**src/rtl/issue_scoreboard_pkg.sv**
```systemverilog
// rtl/issue_scoreboard_pkg.sv - shared types and constants for the issue scoreboard
package issue_scoreboard_pkg;

  localparam int NUM_REGS  = 32;
  localparam int IDX_W     = 5;
  localparam int CNT_W_DEF = 2;

  typedef logic [IDX_W-1:0]     reg_idx_t;
  typedef logic [CNT_W_DEF-1:0] pend_cnt_t;

endpackage

```
**src/rtl/issue_scoreboard_sb_counter.sv**
```systemverilog
// rtl/issue_scoreboard_sb_counter.sv - per-register pending-write up/down counter with underflow flag
module sb_counter #(
  parameter int CNT_W = 2
) (
  input  logic             i_clk,
  input  logic             i_rst,
  input  logic             i_inc,
  input  logic [1:0]       i_dec,
  output logic [CNT_W-1:0] o_cnt,
  output logic             o_underflow
);

  localparam int SW = CNT_W + 2;
  localparam logic [CNT_W-1:0] MAX = '1;

  logic [SW-1:0]    sum;
  logic [SW-1:0]    diff;
  logic [CNT_W-1:0] cnt_next;

  // Net change for this cycle; clamp at 0 (flagging underflow) and at MAX.
  always_comb begin
    sum         = SW'(o_cnt) + SW'(i_inc);
    diff        = sum - SW'(i_dec);
    o_underflow = 1'b0;
    cnt_next    = diff[CNT_W-1:0];
    if (sum < SW'(i_dec)) begin
      o_underflow = 1'b1;
      cnt_next    = '0;
    end else if (diff > SW'(MAX)) begin
      cnt_next    = MAX;
    end
  end

  // Counter state register.
  always_ff @(posedge i_clk or negedge i_rst) begin
    if (!i_rst) o_cnt <= '0;
    else        o_cnt <= cnt_next;
  end

endmodule

```
**src/rtl/issue_scoreboard.sv**
```systemverilog
// rtl/issue_scoreboard.sv - RV32I decode/execute issue scoreboard; optional ISSUE_SCOREBOARD_BYPASS_EN
module issue_scoreboard
  import issue_scoreboard_pkg::*;
#(
  parameter int CNT_W       = CNT_W_DEF,
  parameter int STALL_CNT_W = 32
) (
  input  logic                   i_clk,
  input  logic                   i_rst,
  input  logic                   i_dec_valid,
  output logic                   o_dec_ready,
  input  logic [4:0]             i_rs1_raddr,
  input  logic [4:0]             i_rs2_raddr,
  input  logic                   i_uses_rs1,
  input  logic                   i_uses_rs2,
  input  logic [4:0]             i_rd,
  input  logic                   i_reg_write,
  input  logic                   i_ex_ready,
  input  logic                   i_flush,
  output logic                   o_issue,
  output logic                   o_stall,
  input  logic                   i_wb_valid,
  input  logic [4:0]             i_wb_rd,
  input  logic                   i_kill_valid,
  input  logic [4:0]             i_kill_rd,
`ifdef ISSUE_SCOREBOARD_BYPASS_EN
  output logic                   o_fwd_rs1,
  output logic                   o_fwd_rs2,
`endif
  output logic [NUM_REGS-1:0]    o_busy_mask,
  output logic [STALL_CNT_W-1:0] o_stall_cnt,
  output logic                   o_err
);

  localparam logic [CNT_W-1:0] MAX = '1;
  localparam logic [CNT_W-1:0] ONE = CNT_W'(1);

  logic [CNT_W-1:0]    cnt [NUM_REGS];
  logic [NUM_REGS-1:0] underflow;
  logic                raw1, raw2, waw, hazard;
  logic                byp1, byp2;

  // x0 is never tracked.
  assign cnt[0]       = '0;
  assign underflow[0] = 1'b0;

  genvar r;
  generate
    for (r = 1; r < NUM_REGS; r++) begin : g_cnt
      logic       inc;
      logic [1:0] dec;
      assign inc = o_issue & i_reg_write & (i_rd == reg_idx_t'(r));
      assign dec = {1'b0, i_wb_valid & (i_wb_rd == reg_idx_t'(r))}
                 + {1'b0, i_kill_valid & (i_kill_rd == reg_idx_t'(r))};
      sb_counter #(.CNT_W(CNT_W)) u_cnt (
        .i_clk       (i_clk),
        .i_rst       (i_rst),
        .i_inc       (inc),
        .i_dec       (dec),
        .o_cnt       (cnt[r]),
        .o_underflow (underflow[r])
      );
    end
  endgenerate

  // Hazard detection and same-cycle issue handshake.
  always_comb begin
`ifdef ISSUE_SCOREBOARD_BYPASS_EN
    byp1 = (cnt[i_rs1_raddr] == ONE) & i_wb_valid & (i_wb_rd == i_rs1_raddr);
    byp2 = (cnt[i_rs2_raddr] == ONE) & i_wb_valid & (i_wb_rd == i_rs2_raddr);
`else
    byp1 = 1'b0;
    byp2 = 1'b0;
`endif
    raw1   = i_uses_rs1 & (i_rs1_raddr != '0) & (cnt[i_rs1_raddr] != '0) & ~byp1;
    raw2   = i_uses_rs2 & (i_rs2_raddr != '0) & (cnt[i_rs2_raddr] != '0) & ~byp2;
    waw    = i_reg_write & (i_rd != '0) & (cnt[i_rd] == MAX);
    hazard = raw1 | raw2 | waw;
    if (i_flush) begin
      o_issue     = 1'b0;
      o_stall     = 1'b0;
      o_dec_ready = i_dec_valid;
    end else begin
      o_issue     = i_dec_valid & ~hazard & i_ex_ready;
      o_stall     = i_dec_valid & hazard;
      o_dec_ready = o_issue;
    end
  end

`ifdef ISSUE_SCOREBOARD_BYPASS_EN
  assign o_fwd_rs1 = i_uses_rs1 & (i_rs1_raddr != '0) & byp1;
  assign o_fwd_rs2 = i_uses_rs2 & (i_rs2_raddr != '0) & byp2;
`endif

  // Busy view derived from the registered counters.
  always_comb begin
    for (int i = 0; i < NUM_REGS; i++) o_busy_mask[i] = (cnt[i] != '0);
  end

  // Sticky error on any release against an empty counter.
  always_ff @(posedge i_clk or negedge i_rst) begin
    if (!i_rst)          o_err <= 1'b0;
    else if (|underflow) o_err <= 1'b1;
  end

  // Saturating stall-cycle counter.
  always_ff @(posedge i_clk or negedge i_rst) begin
    if (!i_rst)                       o_stall_cnt <= '0;
    else if (o_stall && !(&o_stall_cnt)) o_stall_cnt <= o_stall_cnt + 1'b1;
  end

endmodule

```
**config.mk**
```make
export PLATFORM = ihp-sg13g2
export DESIGN_NAME = issue_scoreboard
export DESIGN_NICKNAME = d
export VERILOG_FILES = /design/src/rtl/issue_scoreboard_pkg.sv /design/src/rtl/issue_scoreboard_sb_counter.sv /design/src/rtl/issue_scoreboard.sv
export SDC_FILE = /design/constraint.sdc
export NUM_CORES = 1
export LEC_CHECK = 0
export BUFFER_PORTS_ARGS = -buffer_cell sg13g2_buf_4
export CAP_MARGIN = 10
export CORE_UTILIZATION = 40
export DETAILED_ROUTE_END_ITERATION = 10
export REMOVE_ABC_BUFFERS = 1
export SYNTH_ARGS = -nofsm -noshare
export SYNTH_HDL_FRONTEND = slang
export SYNTH_SLANG_ARGS = --single-unit
```
**constraint.sdc**
```tcl
create_clock -name i_clk -period 2.8 [get_ports i_clk]
set_input_delay 0.14 -clock i_clk [delete_from_list [all_inputs] [get_ports i_clk]]
set_output_delay 0.14 -clock i_clk [all_outputs]
set_load 0.01 [all_outputs]
```
=== After elaboration in Yosys (flattened, before gate mapping) ===
Cells that the tools add are included.

* Add/subtract/negate cells: 94
* Magnitude comparators: 65
* Equal/unequal tests: 94
* Mux-type cells: 105
* Bitwise logic cells: 109
* Reductions and logical operators: 40

{| class="wikitable"
|+ Operator list
! kind !! count
|-
| $eq 5x5->1 const B || 48
|-
| $mux 2 || 68
|-
| $gt 4x2->1 const B || 31
|-
| $lt 4x2->1 || 31
|-
| $sub 4x2->4 || 31
|-
| $eq 5x4->1 const B || 24
|-
| $and 1x1->1 || 103
|-
| $add 2x1->3 || 31
|-
| $reduce_bool 2->1 || 33
|-
| $add 1x1->2 || 31
|-
| $eq 5x3->1 const B || 12
|-
| $mux 1 || 34
|-
| $add 32x1->32 const B || 1
|-
| $reduce_and 32->1 || 1
|-
| $reduce_or 31->1 || 1
|-
| $bmux 2 s5 || 3
|-
| $eq 5x2->1 const B || 6
|-
| $ge 6x6->1 const B || 3
|-
| $not 5->6 || 3
|-
| $eq 5x1->1 const B || 3
|-
| $reduce_bool 5->1 || 3
|-
| $eq 2x2->1 const B || 1
|-
| $or 1x1->1 || 2
|-
| $logic_and 1x1->1 || 1
|-
| other kinds (2) || 2
|}

* Register bits: 95
* Logic and storage cells: 540

=== Logic depth before layout (Yosys ltp) ===
Gate-level depths: netlist of the first run.

* Word-level depth: 19
* Depth in mapped cells: 15
* Gate-level depth less buffers: 11

=== Hierarchy ===
A second synthesis of the first run with hierarchy kept.

* Cell total of the unflattened synthesis: 1280
* Area, all modules: 16965.1 sq um

{| class="wikitable"
|+ Modules (own cells, without submodules)
! module !! instances !! cells an instance !! area each (sq um) !! sequential area each (sq um)
|-
| sb_counter || 31 || 22 || 292.1 || 98.0
|-
| issue_scoreboard || 1 || 598 || 7910.6 || 1616.6
|}

=== Worst setup path after synthesis of the first run ===
OpenSTA, ideal clock, no wires.

* Path type: reg2reg
* Start point: register g_cnt[11].u_cnt.o_cnt[0]
* End point: register o_err
* Setup time: 134 ps
* Arrival: 1958 ps
* Data required time: 2666 ps
* Slack: 708 ps
* Stages on the path, launching flop included: 15
* Path buffers: 4
* Path through: dfrbpq_1 buf_16 or2_1 buf_4 mux4_1 a22oi_1 o21ai_1 nor4_2 buf_8 nand4_1 buf_8 a22oi_1 nand4_1 nor4_2 nand4_1

* Longest elaborated chain between the ends: 17
* Elaborated cells on any way between the ends: 147

{| class="wikitable"
|+ Ends and longest elaborated chain
! element !! line !! RTL
|-
| start, declared || issue_scoreboard_sb_counter.sv:9 || <nowiki>output logic [CNT_W-1:0] o_cnt,</nowiki>
|-
| start signal, assigned || issue_scoreboard_sb_counter.sv:37 || <nowiki>else o_cnt <= cnt_next;</nowiki>
|-
| $bmux 2 s5 (on tied branches) || issue_scoreboard.sv:75, issue_scoreboard.sv:76 ||
|-
| $mux 2 (on tied branches) (2 in a row) || issue_scoreboard.sv:75, issue_scoreboard.sv:76 ||
|-
| $reduce_bool 2->1 (on tied branches) || issue_scoreboard.sv:75, issue_scoreboard.sv:76 ||
|-
| $and 1x1->1 (on tied branches) || issue_scoreboard.sv:75, issue_scoreboard.sv:76 ||
|-
| $or 1x1->1 (2 in a row) || issue_scoreboard.sv:78 || <nowiki>hazard = raw1 | raw2 | waw;</nowiki>
|-
| $not 1->1 || issue_scoreboard.sv:84 || <nowiki>o_issue = i_dec_valid & ~hazard & i_ex_ready;</nowiki>
|-
| $and 1x1->1 (2 in a row) || issue_scoreboard.sv:84 ||
|-
| $mux 1 || issue_scoreboard.sv:79 || <nowiki>if (i_flush) begin</nowiki>
|-
| $and 1x1->1 (2 in a row) || issue_scoreboard.sv:52 || <nowiki>assign inc = o_issue & i_reg_write & (i_rd == reg_idx_t'(r));</nowiki>
|-
| $add 2x1->3 || issue_scoreboard_sb_counter.sv:22 || <nowiki>sum = SW'(o_cnt) + SW'(i_inc);</nowiki>
|-
| $lt 4x2->1 || issue_scoreboard_sb_counter.sv:26 || <nowiki>if (sum < SW'(i_dec)) begin</nowiki>
|-
| $mux 1 || issue_scoreboard_sb_counter.sv:26 ||
|-
| $reduce_or 31->1 * || issue_scoreboard.sv:103 || <nowiki>else if (|underflow) o_err <= 1'b1;</nowiki>
|-
| end signal, assigned || issue_scoreboard.sv:102 || <nowiki>if (!i_rst) o_err <= 1'b0;</nowiki>
|-
| end signal, assigned || issue_scoreboard.sv:103 ||
|-
| end, declared || issue_scoreboard.sv:32 || <nowiki>output logic o_err</nowiki>
|}

Every way passes the cells marked *; elsewhere a longest branch is shown, timed or not. The select of a mux whose other input is x is not followed.
A chain may end at the register's enable or synchronous reset.

=== Worst setup path after layout of the first run ===
* Start point: register g_cnt[15].u_cnt.o_cnt[1]
* End point: register o_err

* Longest elaborated chain between the ends: 17
* Elaborated cells on any way between the ends: 147

{| class="wikitable"
|+ Ends and longest elaborated chain
! element !! line
|-
| start, declared || issue_scoreboard_sb_counter.sv:9
|-
| start signal, assigned || issue_scoreboard_sb_counter.sv:37
|-
| $bmux 2 s5 (on tied branches) || issue_scoreboard.sv:75, issue_scoreboard.sv:76
|-
| $mux 2 (on tied branches) (2 in a row) || issue_scoreboard.sv:75, issue_scoreboard.sv:76
|-
| $reduce_bool 2->1 (on tied branches) || issue_scoreboard.sv:75, issue_scoreboard.sv:76
|-
| $and 1x1->1 (on tied branches) || issue_scoreboard.sv:75, issue_scoreboard.sv:76
|-
| $or 1x1->1 (2 in a row) || issue_scoreboard.sv:78
|-
| $not 1->1 || issue_scoreboard.sv:84
|-
| $and 1x1->1 (2 in a row) || issue_scoreboard.sv:84
|-
| $mux 1 || issue_scoreboard.sv:79
|-
| $and 1x1->1 (2 in a row) || issue_scoreboard.sv:52
|-
| $add 2x1->3 || issue_scoreboard_sb_counter.sv:22
|-
| $lt 4x2->1 || issue_scoreboard_sb_counter.sv:26
|-
| $mux 1 || issue_scoreboard_sb_counter.sv:26
|-
| $reduce_or 31->1 * || issue_scoreboard.sv:103
|}

Marked as above.

==> flow_metrics.py, run 1 <==
metrics = {
    "timing": {
        "timing.hold.ws_ns": 0.1602,
        "drv_slew": 0,
        "fin_crit_ns": 2.652,
        "fanout_violations": 1,
        "relSlewSlack_pct": 75.69,
        "hold_viol": 0,
        "fin_worst_skew_ns": 0.02481,
        "worst_pin_slew_ns": 0.6096,
        "clock.fmax_ghz": 0.3771,
        "rsz0062_at_grt": "no",
        "fin_crit_sh_pct": 94.70,
        "setup_violations": 0,
    },
    "cts": {
        "clk_path_buf_depth": 2,
        "clk_pin_slew_ns": 0.03,
        "cts_root_buf": "buf_8",
        "cts_tree": "built",
        "cts-hold-fix-buffers": 0,
        "h-tree-depth": 4,
        "clock_latency_ns": 0.31,
        "cts_setup_buffers": 0,
        "cts_resized": 0,
        "cts.sinks": 95,
        "numCtsBuffers": 17,
    },
    "routing": {
        "drc": 0,
        "wire_per_inst_um": 35.14,
        "vias_per_cell": 7.098,
        "drtPass1Iterations": 5,
        "vias": 9085,
        "drtIter0Drc": 756,
        "ant_nets": 0,
        "wl_mm": 44.98,
    },
    "pwr": {
        "leakage_nw": 1500,
        "p_sw_mw": 1.231,
        "power_frac_comb_pct": 24.2,
        "p_seq_share_pct": 48.4,
        "power.density_nw_per_um2": 264.3,
        "clkPwrFrac_pct": 27.5,
        "ir_drop_mv": 10.48,
        "switching_share_pct": 26.04,
        "intPower_mw": 3.494,
    },
    "setup_path": {
        "cp_top_family": "simple AND/OR/NAND/NOR gates",
        "timing.critical_path.buf_inv": 3,
        "cpMaxStageDelayCell": "nor4_2",
        "critical_path_class": "flip-flop to flip-flop",
        "worstPathMaxFanout": 8,
        "worstPathCellList": "nor2_1 -> inv_1 -> mux4_1 -> a22oi_1 -> o21ai_1 -> nor4_2 -> buf_1 -> buf_1 -> nand3_1 -> o21ai_1 -> nand4_1 -> nor4_2 -> nand4_1",
        "crit_arrival_ns": 2.83,
        "cp.required_ns": 2.97,
        "critPathMaxStageDelay_ns": 0.25,
        "critPathLaunchType": "flip-flop",
        "worst_setup_path_end_kind": "flip-flop",
    },
    "logic_synthesis": {
        "avgSynthCellArea_um2": 13.86,
        "postSynthCellCount": 1182,
        "ys_warn_count": 1,
        "ys_ff_latch": 95,
        "netlist_area_um2": 16380,
        "yosysUniqueCellTypes": 44,
        "yosys_most_used_dff": "dfrbpq_1",
        "ys_seq_area_share_pct": 28.41,
    },
    "global_routing": {
        "grt_max_degree": 17,
        "grt_pass1_wl_mm": 65.17,
        "grt_use_total_pct": 10.45,
        "grt_pass1_vias": 8757,
        "overflow": 0,
        "antenna_found_initial": 0,
    },
    "layout": {
        "regArea_um2": 4654,
        "area_growth_pct": 9.149,
        "antennaDiodeCount": 0,
        "final_nets": 1316,
        "multi_input_area_um2": 9936,
        "n_fill_cell": 2500,
        "final_util_pct": 44.16,
        "layout-drive-gt1-share_pct": 12.11,
    },
    "run_status": {
        "outcome": "finished with violations",
        "violations": "max-fanout violations",
    },
    "placement": {
        "port_buffers": 101,
        "hpwl_mm": 36.97,
        "place_congestion": 0.6409,
    },
    "job": {
        "drv_cap": 0,
    },
    "die": {
        "ios": 103,
        "die-width_um": 237.4,
        "die_area_um2": 56340,
        "fp.dieH_um": 237.4,
        "coreArea_um2": 40480,
        "core.rowCount": 53,
        "initial_core_util_pct": 40.46,
        "tap_cells": 0,
    },
    "worst_hold_path": {
        "hp-class": "input pin to flip-flop",
    },
}
==> placed cells by master, fill, tap and decap left out, drive strengths merged, types with 6 or more instances in the layout <==
cell,netlist,layout
buf,109,205
nor2,164,164
dfrbpq,95,95
xnor2,81,81
nand2,79,79
inv,71,72
o21ai,64,64
nor3,61,61
a21oi,54,54
nand4,45,45
nand3,40,40
and2,39,39
xor2,38,38
nor2b,32,32
nand2b,30,30
or2,28,28
mux4,24,24
a221oi,23,23
a22oi,20,20
nor4,19,19
mux2,18,18
and3,13,13
a21o,8,8
or4,8,8
or3,7,7
nand3b,6,6
==> cell type report <==
type / instances / share of cell area, %
clock buffers: 17 / 4.191
clock inverters: 1 / 0.03044
inverters: 71 / 2.304
multi-input cells: 906 / 55.57
flip-flops and latches: 95 / 26.03
tie cells: 1 / 0.04059
repair buffers: 189 / 11.83
==> worst paths after layout <==
path	cells past startpoint	from	end	slack, ns
worst max register to register	13	g_cnt[15].u_cnt.o_cnt[1]	o_err	0.15
min in group asynchronous	2	i_rst	g_cnt[25].u_cnt.o_cnt[1]	0.40
worst min-delay path	4	i_flush	o_stall_cnt[0]	0.16
worst min register to register	1	o_stall_cnt[10]	o_stall_cnt[10]	0.29
worst max-delay path	13	g_cnt[15].u_cnt.o_cnt[1]	o_err	0.15
max in group asynchronous	5	i_rst	g_cnt[23].u_cnt.o_cnt[0]	1.53
==> power by group through the flow <==
| stage | Clock [mW] | Sequential, mW | Combinational (mW) |
|---|---|---|---|
| after floorplan | 0 | 2.24 | 0.619 |
| after global placement | 0 | 2.29 | 1.12 |
| after detailed placement | 0 | 2.30 | 1.12 |
| after CTS | 1.31 | 2.28 | 1.13 |
| after global routing | 1.37 | 2.30 | 1.23 |
| final | 1.30 | 2.29 | 1.14 |
==> worst register-to-register path, stage delays in order, from the launching register on <==
cell	delay, ns
dfrbpq_1	0.20
nor2_1	0.20
inv_1	0.13
mux4_1	0.22
a22oi_1	0.12
o21ai_1	0.14
nor4_2	0.25
buf_1	0.23
buf_1	0.16
nand3_1	0.18
o21ai_1	0.24
nand4_1	0.18
nor4_2	0.16
nand4_1	0.09
==> synthesized netlist by cell type (2+ instances only) <==
library cell / n / area share [%]
a21o_1: 8 / 0.62
a21oi_1: 53 / 2.9
a221oi_1: 23 / 2.0
a22oi_1: 20 / 1.3
and2_1: 38 / 2.1
and3_1: 13 / 1.0
and4_1: 5 / 0.44
buf_1: 62 / 2.7
buf_16: 5 / 1.4
buf_2: 11 / 0.61
buf_4: 15 / 1.3
buf_8: 16 / 2.3
dfrbpq_1: 95 / 28
inv_1: 65 / 2.2
inv_2: 4 / 0.18
mux2_1: 18 / 2.0
mux4_1: 24 / 5.6
nand2_1: 77 / 3.4
nand2_2: 2 / 0.13
nand2b_1: 30 / 1.7
nand3_1: 40 / 2.2
nand3b_1: 6 / 0.47
nand4_1: 45 / 3.0
nor2_1: 154 / 6.8
nor2_2: 10 / 0.66
nor2b_1: 31 / 1.7
nor3_1: 55 / 3.0
nor3_2: 6 / 0.60
nor4_1: 12 / 0.80
nor4_2: 7 / 0.93
o21ai_1: 64 / 3.5
or2_1: 27 / 1.5
or3_1: 7 / 0.54
or4_1: 7 / 0.62
xnor2_1: 81 / 7.2
xor2_1: 38 / 3.4
==> state kept, by name (all words and copies together), names as in the netlist <==
name,count
o_stall_cnt,32
g_cnt.u_cnt.o_cnt,62
o_err,1
==> cell families after synthesis <==
kind of cell / share of synthesized area [%]
other cells: 0.04431
xor+xnor: 10.55
simple gates: 31.98
compound gates: 10.55
mux: 7.577
buf+inv: 10.89
flops: 28.41
==> metal layers <==
metal / wire length (µm) / vias to the layer above / global-route usage [%] / part of all wire (%)
Metal1: - / 4317 / - / -
Metal2: 20150 / 4252 / 23.78 / 45
Metal3: 20460 / 480 / 17.05 / 45
Metal4: 4076 / 36 / 1.685 / 9.1
Metal5: 286 / - / 0.06240 / 0.64
==> stage by stage <==
stage | cells | power [mW] | setup WS [ns] | TNS [ns] | area, µm²
after global placement | 1261 | 3.413 | 0.3156 | 0 | 17110
after CTS | 1279 | 4.723 | 0.2699 | 0 | 17860
final | 1280 | 4.726 | 0.1484 | 0 | 17880
after global routing | 1280 | 4.901 | 0.04436 | 0 | 17880
after floorplan | 1073 | 2.860 | -0.1275 | -0.2114 | 15010
after detailed placement | 1261 | 3.419 | 0.2773 | 0 | 17110
Power figures use the tool's default switching activity.
==> inputs of run 2 (changes only) <==
Settings changed: CORE_UTILIZATION 40 to 62, PLACE_DENSITY set to 0.84.
==> flow_metrics.py, run 2 (synthesis gave the netlist of run 1 again) <==
metrics = {
    "pwr": {
        "power_frac_comb_pct": 24.0,
        "p_sw_mw": 1.210,
        "intPower_mw": 3.494,
        "leakage_nw": 603.5,
        "clkPwrFrac_pct": 27.4,
        "ir_drop_mv": 12.25,
        "power.density_nw_per_um2": 262.7,
        "p_seq_share_pct": 48.6,
        "switching_share_pct": 25.72,
        "totalPowerFinal_mw": 4.704,
    },
    "cts": {
        "cts_setup_buffers": 0,
        "h-tree-depth": 4,
        "cts-hold-fix-buffers": 0,
        "cts.sinks": 95,
        "cts_root_buf": "buf_8",
        "cts_resized": 0,
        "clk_path_buf_depth": 2,
        "cts_tree": "built",
        "clk_pin_slew_ns": 0.03,
        "clock_latency_ns": 0.31,
        "numCtsBuffers": 17,
    },
    "die": {
        "core.rowCount": 42,
        "initial_core_util_pct": 63.60,
        "ios": 103,
        "die_area_um2": 39020,
        "fp.dieH_um": 197.5,
        "coreArea_um2": 25760,
        "die-width_um": 197.5,
        "tap_cells": 0,
    },
    "routing": {
        "wire_per_inst_um": 33.33,
        "drc": 0,
        "drtPass1Iterations": 5,
        "vias_per_cell": 7.282,
        "drtIter0Drc": 874,
        "wl_mm": 42.66,
        "vias": 9321,
        "ant_nets": 0,
    },
    "global_routing": {
        "grtUsagemetal2_pct": 34.41,
        "grt_pass1_vias": 8799,
        "busiest_layer": "Metal2",
        "grt_use_total_pct": 14.43,
        "grt_max_degree": 17,
        "grtUsagemetal3_pct": 23.02,
        "metal4_usage_pct": 1.644,
        "antenna_found_initial": 0,
        "overflow": 0,
        "grt_pass1_wl_mm": 63.92,
    },
    "setup_path": {
        "critPathLaunchType": "flip-flop",
        "worstPathMaxFanout": 8,
        "critical_path_class": "flip-flop to flip-flop",
        "critPathMaxStageDelay_ns": 0.30,
        "worstPathCellList": "buf_1 -> mux4_1 -> a22oi_1 -> and2_1 -> a21oi_1 -> nor2_1 -> buf_2 -> nand4_1 -> buf_1 -> nand3_1 -> a21oi_1 -> nor4_2 -> nand4_1",
        "cp.required_ns": 2.97,
        "worst_setup_path_end_kind": "flip-flop",
        "cpMaxStageDelayCell": "nor2_1",
        "crit_arrival_ns": 2.60,
    },
    "timing": {
        "fin_ws_ns": 0.3682,
        "rsz0062_at_grt": "no",
        "clock.fmax_ghz": 0.4112,
        "relSlewSlack_pct": 64.74,
        "fin_crit_sh_pct": 86.85,
        "fanout_violations": 1,
        "fin_crit_ns": 2.432,
        "drv_slew": 0,
        "setup_violations": 0,
        "timing.hold.ws_ns": 0.04123,
        "setup_tns_ns": 0,
        "fin_worst_skew_ns": 0.01397,
        "worst_pin_slew_ns": 0.8840,
        "hold_viol": 0,
    },
    "run_status": {
        "outcome": "finished with violations",
        "violations": "max-fanout violations",
    },
    "job": {
        "drv_cap": 0,
    },
    "layout": {
        "regArea_um2": 4654,
        "antennaDiodeCount": 0,
        "largest_register_ffs": 62,
        "layout-drive-gt1-share_pct": 12.58,
        "n_fill_cell": 1232,
        "multi_input_area_um2": 9936,
        "final_common_cell": "nor2_1",
        "final_nets": 1316,
        "area_growth_pct": 9.337,
        "final_cell_mix": "nor2_1, buf_4, dfrbpq_1, xnor2_1, buf_1",
        "top_regs": "g_cnt.u_cnt.o_cnt (62), o_stall_cnt (32), o_err (1)",
        "regMostFlops": "g_cnt.u_cnt.o_cnt",
    },
    "placement": {
        "place_congestion": 0.6269,
        "hpwl_mm": 34.57,
        "place_ws_ns": 0.2396,
        "port_buffers": 101,
    },
    "worst_hold_path": {
        "hp-class": "input pin to asynchronous set/reset pin",
    },
}
## run 2: cell types whose count changed in the layout (fill, tap and decap cells not counted), sizes merged
cell and change:
dlygate4sd3 -1, buf +1
## run 2: final timing paths
path                                     startpoint                  endpoint  slack [ns]  depth (start not counted)
hold / removal                                i_rst  g_cnt[27].u_cnt.o_cnt[1]        0.04                          1
hold reg to reg                     o_stall_cnt[11]           o_stall_cnt[11]        0.30                          1
max in group asynchronous                     i_rst  g_cnt[30].u_cnt.o_cnt[1]        2.06                          4
setup reg to reg           g_cnt[26].u_cnt.o_cnt[0]                     o_err        0.37                         13
setup / recovery           g_cnt[26].u_cnt.o_cnt[0]                     o_err        0.37                         13
min in group i_clk                          i_flush            o_stall_cnt[0]        0.17                          4
## run 2: per-layer routing
layer   vias up  routed length [µm]  part of all wire, %
Metal1     4322                   -                    -
Metal2     4318               18770                   44
Metal3      656               19270                   45
Metal4       25                4473                   10
Metal5        -                 141                 0.33
## run 2: power groups by stage
stage | logic [mW] | clock network (mW) | registers (mW)
after floorplan | 0.619 | 0 | 2.24
after global placement | 1.08 | 0 | 2.28
after detailed placement | 1.10 | 0 | 2.29
after CTS | 1.11 | 1.29 | 2.28
after global routing | 1.21 | 1.34 | 2.30
final | 1.13 | 1.29 | 2.29
## run 2: area by class of cell
| class | instances | area share [%] |
|---|---|---|
| multi-input combinational | 906 | 55.48 |
| sequential | 95 | 25.99 |
| timing repair buffer | 189 | 11.98 |
| clock buffer | 17 | 4.184 |
| inverter | 71 | 2.300 |
| tie | 1 | 0.04052 |
| clock inverter | 1 | 0.03039 |
## run 2: stage by stage
| step | cells | utilization (%) | cell area, µm² |
|---|---|---|---|
| global route | 1280 | 69.53 | 17910 |
| detailed placement | 1260 | 66.48 | 17120 |
| finish | 1280 | 69.53 | 17910 |
| floorplan | 1073 | - | 15010 |
| CTS | 1278 | 69.41 | 17880 |
| global placement | 1260 | 66.48 | 17120 |
## run 2: worst max-delay path: cells and delay by family (launching register included)
kind                   cells  cell delay [ns]
AND/OR/NAND/NOR            6             0.98
AO/OA/AOI/OAI              3             0.28
buffers and inverters      3             0.57
flip-flops                 1             0.20
multiplexers               1             0.25
==> inputs of run 3 (changes only) <==
Settings changed: CORE_ASPECT_RATIO set to 0.75, SKIP_CTS_REPAIR_TIMING set to 1.
==> flow_metrics.py, run 3 (synthesis gave the netlist of run 1 again) <==
metrics = {
    "cts": {
        "cts_tree": "built",
        "cts.sinks": 95,
        "clk_pin_slew_ns": 0.03,
        "clock_latency_ns": 0.31,
        "clk_path_buf_depth": 2,
        "numCtsBuffers": 17,
        "cts_root_buf": "buf_8",
        "h-tree-depth": 4,
    },
    "placement": {
        "place_congestion": 0.6309,
        "hpwl_mm": 35.26,
        "place_ws_ns": 0.1748,
        "port_buffers": 101,
    },
    "routing": {
        "wl_mm": 42.84,
        "drc": 0,
        "vias": 9187,
        "drt-metal2-wl_mm": 17.90,
        "dr_wl_metal3_mm": 20.65,
        "wire_per_inst_um": 33.60,
        "ant_nets": 0,
        "wl_metal4_mm": 3.153,
        "drtIter0Drc": 1013,
        "drtPass1Iterations": 5,
        "vias_per_cell": 7.205,
    },
    "run_status": {
        "violations": "max-fanout violations",
        "outcome": "finished with violations",
    },
    "timing": {
        "fanout_violations": 1,
        "drv_slew": 0,
        "rsz0062_at_grt": "no",
        "relSlewSlack_pct": 77.00,
        "setup_violations": 0,
        "fin_crit_sh_pct": 90.63,
        "hold_viol": 0,
        "worst_pin_slew_ns": 0.5768,
        "setup_tns_ns": 0,
        "fin_crit_ns": 2.538,
        "fin_ws_ns": 0.2624,
        "fin_worst_skew_ns": 0.01292,
        "clock.fmax_ghz": 0.3941,
    },
    "setup_path": {
        "path_common_cell": "buf_1",
        "cpMaxStageDelayCell": "dfrbpq_1",
        "critPathLaunchType": "flip-flop",
        "rr_startpoint": "g_cnt[11].u_cnt.o_cnt[0]",
        "critical_path_class": "flip-flop to flip-flop",
        "crit_arrival_ns": 2.70,
        "cp.required_ns": 2.97,
        "regToRegEndpoint": "o_err",
        "rr_worst_depth": 14,
        "critPathMaxStageDelay_ns": 0.24,
        "worst_setup_path_end_kind": "flip-flop",
        "worstPathCellList": "or2_1 -> mux4_1 -> nor3_1 -> nor4_1 -> nor4_2 -> buf_2 -> buf_1 -> buf_1 -> nand4_1 -> buf_1 -> nand3_1 -> o21ai_1 -> nor4_2 -> nand4_1",
        "r2r_setup_slack_ns": 0.26,
        "worstPathMaxFanout": 7,
        "crit_start": "g_cnt[11].u_cnt.o_cnt[0]",
    },
    "die": {
        "initial_core_util_pct": 64.30,
        "die_area_um2": 39140,
        "die-width_um": 222.7,
        "tap_cells": 0,
        "coreArea_um2": 25470,
        "ios": 103,
        "fp.dieH_um": 175.8,
        "core.rowCount": 36,
    },
    "pwr": {
        "leakage_nw": 580.9,
        "ir_drop_mv": 6.338,
        "power.density_nw_per_um2": 263.4,
    },
    "global_routing": {
        "grt_pass1_wl_mm": 64.66,
        "overflow": 0,
        "grt_max_degree": 17,
        "grt_use_total_pct": 14.56,
        "grt_pass1_vias": 8923,
        "antenna_found_initial": 0,
    },
    "layout": {
        "top_regs": "g_cnt.u_cnt.o_cnt (62), o_stall_cnt (32), o_err (1)",
        "area_growth_pct": 8.961,
        "final_nets": 1311,
        "final_cell_mix": "nor2_1, buf_4, dfrbpq_1, xnor2_1",
        "regMostFlops": "g_cnt.u_cnt.o_cnt",
        "largest_register_ffs": 62,
        "final_common_cell": "nor2_1",
        "antennaDiodeCount": 0,
        "layout-drive-gt1-share_pct": 12.55,
        "final_util_pct": 70.06,
    },
    "worst_hold_path": {
        "hp-class": "input pin to asynchronous set/reset pin",
    },
    "job": {
        "drv_cap": 0,
    },
}
[run 3: cell count changes in the layout (fill, tap and decap cells not counted)]
| cell | delta |
|---|---|
| buf_1 | -4 |
| buf_4 | +1 |
| buf_8 | -2 |
[run 3: where the power goes]
group,switching [mW],internal [mW],total (mW)
Sequential,0.179,2.10,2.28
Clock,0.426,0.857,1.28
Combinational,0.602,0.535,1.14
Total,1.21,3.49,4.70
[run 3: routing by layer]
| layer | share of wire (%) | vias up | track usage, % |
|---|---|---|---|
| Metal2 | 42 | 4244 | 31.34 |
| Metal4 | 7.4 | 65 | 0.5997 |
| Metal5 | 2.7 | - | 0.8291 |
| Metal1 | - | 4308 | - |
| Metal3 | 48 | 570 | 25.84 |
[run 3: how the worst max path moves through the flow]
| stage | cells after the start | to | slack (ns) |
|---|---|---|---|
| global placement | 13 | o_err | 0.27 |
| finish | 14 | o_err | 0.26 |
| global route | 11 | o_stall_cnt[24] | 0.14 |
| detailed placement | 13 | o_err | 0.17 |
| CTS | 13 | o_err | 0.16 |
| floorplan | 10 | g_cnt[13].u_cnt.o_cnt[0] | -0.13 |
[run 3: area by class of cell]
| class | count | area (µm²) |
|---|---|---|
| clock buffers | 17 | 749.3 |
| clock inverters | 1 | 5.443 |
| fillers | 1246 | 7626 |
| inverters | 71 | 411.9 |
| multi-input cells | 906 | 9936 |
| flip-flops and latches | 95 | 4654 |
| tie cells | 1 | 7.258 |
| repair buffers | 184 | 2085 |
[run 3: metrics by stage]
step / area, µm² / hold slack, ns / std cells / power [mW]
global route: 17850 / 0.009337 / 1275 / 4.864
global placement: 17070 / 0.2806 / 1254 / 3.376
detailed placement: 17070 / 0.2812 / 1254 / 3.402
finish: 17850 / 0.03264 / 1275 / 4.702
floorplan: 15010 / 0.2370 / 1073 / 2.860
CTS: 17820 / 0.02216 / 1272 / 4.685
[run 3: critical path: cells and delay by family (launching register included)]
family / cells / cell delay, ns
mux: 1 / 0.23
simple gates: 8 / 1.28
compound gates: 1 / 0.13
flops: 1 / 0.24
buf+inv: 4 / 0.53
